<file path="src/rtl/micro_seq_unit.sv">
// Micro-program sequencer: owns the micro-PC and a small return-address stack,
// and selects the next micro-address from increment, jump, branch, dispatch or call/return.
module micro_seq_unit #(
  parameter int                ADDR_W      = 6,
  parameter int                STACK_DEPTH = 4,
  parameter logic [ADDR_W-1:0] RESET_ADDR  = '0,
  localparam int               DEPTH_W     = $clog2(STACK_DEPTH + 1)
) (
  input  logic               clk,
  input  logic               rst,
  input  logic               stall,
  input  logic [2:0]         seq_op,
  input  logic               cond,
  input  logic [ADDR_W-1:0]  target_addr,
  input  logic [ADDR_W-1:0]  dispatch_addr,
  output logic [ADDR_W-1:0]  mpc,
  output logic [ADDR_W-1:0]  mpc_inc,
  output logic [DEPTH_W-1:0] stack_depth,
  output logic               stack_full,
  output logic               stack_empty,
  output logic               seq_err
);

  localparam int PTR_W = (STACK_DEPTH > 1) ? $clog2(STACK_DEPTH) : 1;

  typedef enum logic [2:0] {
    OP_NEXT     = 3'd0,
    OP_JUMP     = 3'd1,
    OP_CBR      = 3'd2,
    OP_DISPATCH = 3'd3,
    OP_CALL     = 3'd4,
    OP_RET      = 3'd5,
    OP_RESTART  = 3'd6,
    OP_RSVD     = 3'd7
  } seq_op_e;

  seq_op_e             op;
  logic [ADDR_W-1:0]   mpc_q;
  logic [ADDR_W-1:0]   mpc_d;
  logic [DEPTH_W-1:0]  depth_q;
  logic [DEPTH_W-1:0]  depth_d;
  logic [DEPTH_W-1:0]  depth_m1;
  logic                err_q;
  logic                err_set;
  logic                push_en;
  logic [PTR_W-1:0]    push_idx;
  logic [PTR_W-1:0]    top_idx;
  logic [ADDR_W-1:0]   top_addr;
  logic                full;
  logic                empty;
  logic [ADDR_W-1:0]   stack_mem [STACK_DEPTH];

  assign op       = seq_op_e'(seq_op);
  assign mpc_inc  = mpc_q + ADDR_W'(1);
  assign full     = (depth_q == DEPTH_W'(STACK_DEPTH));
  assign empty    = (depth_q == '0);
  assign depth_m1 = depth_q - DEPTH_W'(1);
  // Entries occupy slots 0..depth-1, so the next free slot is indexed by depth itself.
  assign push_idx = depth_q[PTR_W-1:0];
  assign top_idx  = depth_m1[PTR_W-1:0];
  assign top_addr = stack_mem[top_idx];

  always_comb begin
    mpc_d   = mpc_inc;
    depth_d = depth_q;
    push_en = 1'b0;
    err_set = 1'b0;
    unique case (op)
      OP_NEXT:     mpc_d = mpc_inc;
      OP_JUMP:     mpc_d = target_addr;
      OP_CBR:      mpc_d = cond ? target_addr : mpc_inc;
      OP_DISPATCH: mpc_d = dispatch_addr;
      OP_CALL: begin
        if (full) begin
          mpc_d   = mpc_inc;
          err_set = 1'b1;
        end else begin
          mpc_d   = target_addr;
          push_en = 1'b1;
          depth_d = depth_q + DEPTH_W'(1);
        end
      end
      OP_RET: begin
        if (empty) begin
          mpc_d   = RESET_ADDR;
          err_set = 1'b1;
        end else begin
          mpc_d   = top_addr;
          depth_d = depth_m1;
        end
      end
      OP_RESTART: begin
        mpc_d   = RESET_ADDR;
        depth_d = '0;
      end
      OP_RSVD:     mpc_d = mpc_inc;
      default:     mpc_d = mpc_inc;
    endcase
  end

  always_ff @(posedge clk) begin
    if (rst) begin
      mpc_q   <= RESET_ADDR;
      depth_q <= '0;
      err_q   <= 1'b0;
    end else if (!stall) begin
      mpc_q   <= mpc_d;
      depth_q <= depth_d;
      if (err_set) err_q <= 1'b1;
    end
  end

  // Stack contents are don't-care after reset; only the depth counter is reset.
  always_ff @(posedge clk) begin
    if (!rst && !stall && push_en) begin
      stack_mem[push_idx] <= mpc_inc;
    end
  end

  assign mpc         = mpc_q;
  assign stack_depth = depth_q;
  assign stack_full  = full;
  assign stack_empty = empty;
  assign seq_err     = err_q;

endmodule

</file>
<file path="config.mk">
export PLATFORM = ihp-sg13g2
export DESIGN_NAME = micro_seq_unit
export DESIGN_NICKNAME = d
export VERILOG_FILES = /design/src/rtl/micro_seq_unit.sv
export SDC_FILE = /design/constraint.sdc
export NUM_CORES = 1
export LEC_CHECK = 0
export BUFFER_PORTS_ARGS = -buffer_cell sg13g2_buf_2
export CORE_MARGIN = 20
export CORE_UTILIZATION = 60
export DETAILED_ROUTE_END_ITERATION = 10
export PLACE_DENSITY_LB_ADDON = 0.08
export SYNTH_ARGS = -nofsm -noshare
export SYNTH_HDL_FRONTEND = slang
export SYNTH_SLANG_ARGS = --single-unit
</file>
<file path="constraint.sdc">
create_clock -name clk -period 1.7 [get_ports clk]
set_input_delay 0.255 -clock clk [delete_from_list [all_inputs] [get_ports clk]]
set_output_delay 0.255 -clock clk [all_outputs]
set_load 0.01 [all_outputs]
</file>
==> results of run 1 <==
-- registers in the layout (all words and copies together) (netlist names) --
name / cells
mpc: 6
seq_err: 1
stack_depth: 3
stack_mem: 24
-- synth_stat cells (2+ instances only) --
cell type  instances
buf_1              9
o21ai_1            8
a22oi_1            5
a21oi_1            7
nand2_1            9
nor2_1             5
xnor2_1            4
dfrbpq_1          34
buf_2              2
nand3b_1           2
mux2_1            23
nand4_1            6
a21o_1             4
nand3_1            4
and2_1             2
mux4_1             6
xor2_1             3
nor3_1             2
inv_1             13
a221oi_1          13
buf_8              2
-- worst paths after layout --
path	startpoint	end	slack [ns]	depth (start not counted)
hold / removal	rst	seq_err	0.18	2
hold reg to reg	stack_mem[3][0]	stack_mem[3][0]	0.29	2
setup reg to reg	stack_depth[0]	mpc[3]	0.22	5
setup / recovery	stack_depth[0]	mpc[3]	0.22	5
-- routing by layer --
layer   vias up  global-route usage, %  share of wire [%]
Metal1      802                      -                  -
Metal2      734                   22.2                 57
Metal3       80                   9.76                 36
Metal4        4                  0.319                6.5
Metal5        -                      0               0.59
-- worst max-delay path, cell delays in order (launching register included) --
cell and delay (ns):
dfrbpq_1 0.30, nor2_2 0.20, a21oi_2 0.15, o21ai_1 0.35
a22oi_1 0.15, a221oi_1 0.18
-- cells by family (layout without fill, tap and decap cells) --
kind of cell | count (synthesis) | in the layout | share of synthesized area (%)
AOI/OAI and AO/OA | 38 | 38 | 13.1
and+or+nand+nor | 36 | 36 | 9.82
DFF | 34 | 34 | 49.0
muxes | 29 | 29 | 19.0
buffers and inverters | 26 | 80 | 5.92
xor gates and xnor gates | 7 | 7 | 2.99
other | 1 | 34 | 0.213
-- where the power goes --
part           internal (mW)  total, mW  switching, mW
combinational         0.0927      0.199          0.106
clock                  0.205      0.406          0.202
sequential              1.16       1.19         0.0291
total                   1.46       1.79          0.337
-- stage by stage --
stage          hold WS, ns  setup WS [ns]  utilization [%]  power, mW
2_1_floorplan        0.262          0.532                -       1.32
3_3_place_gp         0.276          0.373             73.5       1.38
3_5_place_dp         0.279          0.252             73.5       1.40
4_1_cts              0.167          0.217             76.5       1.80
5_1_grt              0.160          0.114             76.5       1.86
6_report             0.181          0.220             76.5       1.79
-- final cells by class --
class	count	area, um^2	share of cell area (%)
multi-input combinational	110	1530	37.1
tie	34	247	6.00
clock buffer	9	131	3.17
inverter	13	70.8	1.72
sequential	34	1670	40.5
timing repair buffer	52	443	10.8
clock inverter	6	32.7	0.794
==> results by group, run 1 <==
Placement
  • GP Congestion: 0.510
  • Port Buf Inserts: 36
  • Placement Cell Area: roughly 4000 um^2
  • Hpwl dp: around 5.5 mm
  • Post-Place Cells: 243

Layout
  • ANT cells: 0
  • Final Cell Area: 4120 um^2
  • Most frequent cells in the layout: buf_2, dfrbpq_1, tiehi, mux2_1, inv_1
  • Fillers: approximately 230
  • Layout cell share with drive strength beyond 1: 18.6%
  • Nets@finish: 273
  • Commonest non-fill, non-tap cell in the layout: buf_2
  • Growth of design area from synthesis to finish: 21.0%
  • Fin cells: roughly 260

Detailed routing
  • DR WL/cell: around 28 um
  • WL Metal3: 2.60 mm
  • Drt total wl: approximately 7.2 mm
  • Metal4 routed WL: 465 um
  • Drt initial violations: approximately 100
  • Final ANT Viol Nets: 0
  • Wire length on Metal2: 4.06 mm
  • Pre-antenna DRT Iters: 4
  • Drt drc: 0
  • Total number of vias: 1620
  • Via-to-Cell Ratio: 6.28

Clock network
  • Post-CTS Resized: 0
  • CTS tree: built
  • Htree depth: 3
  • Clock sinks: 34
  • Max Root-Sink Buffers: 2
  • Num CTS Buffers: 9
  • Clock-pin slew on the worst setup and hold paths: 0.04 ns
  • Setup Buffers After CTS: 0
  • Clock latency on the worst-skew pair: 0.22 ns
  • Clock root cell: buf_4
  • # hold bufs at CTS: 0

Yosys
  • Yosys top cell area share: 49.0%
  • Yosys warns: 1
  • Cell variety after synth: 29
  • Sequential area share after synthesis: 49.0%
  • Main synth FF type: dfrbpq_1
  • Avg Inst Size Synth: slightly below 20 um^2
  • Synth Cell Area: 3400 um^2
  • Synthesized netlist cell count: 171
  • Area leader, netlist: dfrbpq_1
  • Yosys reg bits: 34
  • Synth top area cells: dfrbpq_1, mux2_1, mux4_1

Global routing
  • Initial antenna violation count: 0
  • All-Layer GR Usage: 7.64%
  • Global-route wire length before repair: 11.1 mm
  • Largest net degree at the start of global routing: 9
  • Vias in the first global route: 1613
  • Global route overflow: 0

Critical path
  • Critical-path maximum fanout: 8
  • CP Class: reg2reg
  • Crit end category: flop
  • Required time of the critical path: 1.78 ns
  • Startpoint type of the worst setup path: flop
  • Critical Path AT: 1.56 ns

Floorplan
  • Placeable core area: approximately 5400 um^2
  • Tapcell Cnt: 0
  • I/O pin count: 37
  • Chip height: 115 um
  • Die Footprint: between 10000 and 15000 um^2
  • Initial Utilization: between 60% and 70%
  • Die Width: around 120 um
  • Num rows: 19

Timing
  • Worst slew margin: approximately 85%
  • Max-fanout violation count: 0
  • Worst-margin pin slew: 0.377 ns
  • Post-layout min period: 1.48 ns
  • Max Fclk: 675 MHz
  • Skew final: 0.00856 ns
  • RSZ-0062 raised after global routing: false
  • Final hold vios: 0
  • Fin Setup TNS: 0 ns
  • Max Slew Vio Count: 0
  • Final period util: just under 90%
  • Final setup vio count: 0

Power
  • Pleak: between 100 and 150 nW
  • Worst VDD drop: 3490 uV
  • Cell Pwr Density: 436 nW/um^2

Hold path
  • Hold Crit Class: in2reg

Job
  • Max Cap Violations: 0

Status
  • Status: finished clean
Power figures use the tool's default switching activity.
==> inputs of run 2 (changes only) <==
--- a/config.mk
+++ b/config.mk
@@ -5,11 +5,13 @@
 export SDC_FILE = /design/constraint.sdc
 export NUM_CORES = 1
 export LEC_CHECK = 0
+export ABC_AREA = 1
 export BUFFER_PORTS_ARGS = -buffer_cell sg13g2_buf_2
 export CORE_MARGIN = 20
 export CORE_UTILIZATION = 60
 export DETAILED_ROUTE_END_ITERATION = 10
 export PLACE_DENSITY_LB_ADDON = 0.08
+export SLEW_MARGIN = 30
 export SYNTH_ARGS = -nofsm -noshare
 export SYNTH_HDL_FRONTEND = slang
 export SYNTH_SLANG_ARGS = --single-unit
==> results by group, run 2 <==
Status
  • Status: finished clean

Layout
  • Nets@finish: 354
  • Largest register by flop count: stack_mem
  • Sequential standard cell area: 1670 um^2
  • Area of the multi-input gates: 1780 um^2
  • Largest register FFs: 24
  • ANT cells: 0
  • Most frequent cells in the layout: nand2_1, nor2_1, buf_2, dfrbpq_1, tiehi
  • Growth of design area from synthesis to finish: 18.1%
  • Fillers: 308
  • Post-layout util: 74.0%
  • Commonest non-fill, non-tap cell in the layout: nand2_1
  • Layout cell share with drive strength beyond 1: about 16%

Critical path
  • CP Class: reg2out
  • Critical R2R Launch: stack_depth[1]
  • Crit. Startpoint: mpc[1]
  • Required time of the critical path: 1.44 ns
  • R2r endpoint: stack_mem[2][2]
  • Worst r2r path cells: 6
  • Critical-path maximum fanout: 6
  • Internal reg-to-reg setup slack: a little over 0.4 ns
  • Crit end category: output port
  • Startpoint type of the worst setup path: flop
  • Critical Path AT: between 1 and 1.5 ns

Floorplan
  • Die Width: 118 um
  • Initial Utilization: 62.7%
  • Placeable core area: 5880 um^2
  • I/O pin count: 37
  • Die Footprint: about 14000 um^2
  • Num rows: 20
  • Tapcell Cnt: 0
  • Chip height: 118 um

Yosys
  • Synth top area cells: dfrbpq_1, nand2_1, mux2_1
  • Cell with the most instances after synthesis: nand2_1
  • Avg Inst Size Synth: 14.6 um^2
  • Yosys reg bits: 34
  • Yosys top cell area share: 45.2%
  • Cell variety after synth: 21
  • Sequential area share after synthesis: 45.2%
  • Main synth FF type: dfrbpq_1
  • Yosys warns: 1
  • Synth Cell Area: roughly 3700 um^2
  • Synthesized netlist cell count: 252
  • Area leader, netlist: dfrbpq_1
  • Most common library cells after synthesis: nand2_1, nor2_1, dfrbpq_1, nand3_1, a21oi_1

Detailed routing
  • DR WL/cell: 20.1 um
  • Via-to-Cell Ratio: 5.21
  • Uppermost routed layer: Metal4
  • Drt drc: 0
  • Total number of vias: ~1800
  • Metal4 routed WL: 228 um
  • Drt total wl: 6.81 mm
  • WL Metal3: 2.66 mm
  • Pre-antenna DRT Iters: 4
  • Wire length on Metal2: approximately 4 mm
  • Final ANT Viol Nets: 0
  • Drt initial violations: 52

Global routing
  • All-Layer GR Usage: 7.19%
  • Initial antenna violation count: 0
  • Global route overflow: 0
  • Global-route wire length before repair: roughly 11 mm
  • Largest net degree at the start of global routing: 9
  • Vias in the first global route: between 1500 and 2000

Timing
  • Worst slew margin: 84.7%
  • Fin Setup TNS: 0 ns
  • Skew final: between 0.006 and 0.007 ns
  • Max Fclk: 677 MHz
  • Final hold vios: 0
  • Final period util: 86.9%
  • Max-fanout violation count: 0
  • RSZ-0062 raised after global routing: false
  • Post-layout min period: 1.48 ns
  • Worst-margin pin slew: ~0.38 ns
  • Final setup vio count: 0
  • Max Slew Vio Count: 0

Power
  • Worst VDD drop: 4510 uV
  • Pleak: roughly 110 nW
  • Cell Pwr Density: 416 nW/um^2

Clock network
  • # hold bufs at CTS: 0
  • Clock-pin slew on the worst setup and hold paths: 0.04 ns
  • Clock sinks: 34
  • CTS tree: built
  • Setup Buffers After CTS: 0
  • Post-CTS Resized: 0
  • Clock latency on the worst-skew pair: 0.22 ns
  • Htree depth: 3
  • Max Root-Sink Buffers: 2
  • Num CTS Buffers: 9
  • Clock root cell: buf_4

Hold path
  • Min-Delay Endpoint: stack_depth[2]
  • Worst Hold Launch: rst
  • WHS Path Cells: 2
  • Hold Crit Class: in2reg

Job
  • Max Cap Violations: 0

Placement
  • Hpwl dp: 5.56 mm
  • GP Congestion: 0.483
  • Port Buf Inserts: 36
[run 2: cell types whose count changed after synthesis, moves of 3 or more]
cell / previous run / this run
nand2_1: 9 / 49
nor2_1: 5 / 38
nand3_1: 4 / 26
nor2b_1: 0 / 18
a21oi_1: 7 / 20
a221oi_1: 13 / 0
buf_1: 9 / 0
mux2_1: 23 / 16
mux4_1: 6 / 0
a22oi_1: 5 / 0
nand4_1: 6 / 1
a21o_1: 4 / 0
inv_1: 13 / 16
[run 2: kinds of logic (layout without fill, tap and decap cells)]
kind of cell | Yosys count | in the layout | share of synthesized area, %
AO/OA/AOI/OAI | 30 | 30 | 7.39
buffers and inverters | 25 | 79 | 6.40
multiplexers | 16 | 16 | 7.88
flip-flops | 34 | 34 | 45.2
other | 1 | 34 | 0.197
AND/OR/NAND/NOR | 142 | 142 | 31.4
XOR/XNOR | 4 | 4 | 1.58
[run 2: layout make-up]
class	count	area share (%)
Clock buffer	9	3.00
Clock inverter	6	0.750
Inverter	17	2.17
Multi-Input combinational cell	192	40.8
Sequential cell	34	38.3
Tie cell	34	5.67
Timing Repair Buffer	47	9.34
[run 2: how the worst max path moves through the flow]
stage,cells after the start,to,slack [ns]
4_1_cts,6,mpc_inc[5],0.21
5_1_grt,6,mpc_inc[5],0.1
6_report,6,mpc_inc[5],0.22
3_5_place_dp,7,stack_mem[2][1],0.35
3_3_place_gp,7,stack_mem[2][1],0.38
2_1_floorplan,6,stack_mem[0][4],0.63
[run 2: stage by stage]
step | setup WS (ns) | std cells | area, um^2 | total power [mW] | hold slack, ns
floorplan | 0.627 | 285 | 3920 | 1.35 | 0.281
finish | 0.222 | 339 | 4350 | 1.81 | 0.202
global placement | 0.378 | 324 | 4190 | 1.42 | 0.287
CTS | 0.213 | 339 | 4350 | 1.82 | 0.195
global route | 0.0978 | 339 | 4350 | 1.89 | 0.193
detailed placement | 0.352 | 324 | 4190 | 1.42 | 0.292
[run 2: worst max-delay path: stages (launching register included)]
cell	delay, ns
dfrbpq_1	0.24
nand2_2	0.11
nor3_2	0.13
nand2_1	0.09
xnor2_1	0.27
inv_1	0.07
buf_2	0.09
[run 2: report_power, final]
part	switching, mW	internal [mW]
combinational	0.121	0.0867
clock	0.193	0.204
sequential	0.0285	1.18
[run 2: routing by layer]
| metal | vias to the layer above | GRT usage (%) |
|---|---|---|
| Metal3 | 42 | 9.75 |
| Metal1 | 984 | - |
| Metal2 | 740 | 20.4 |
| Metal4 | 0 | 0 |
| Metal5 | - | 0 |
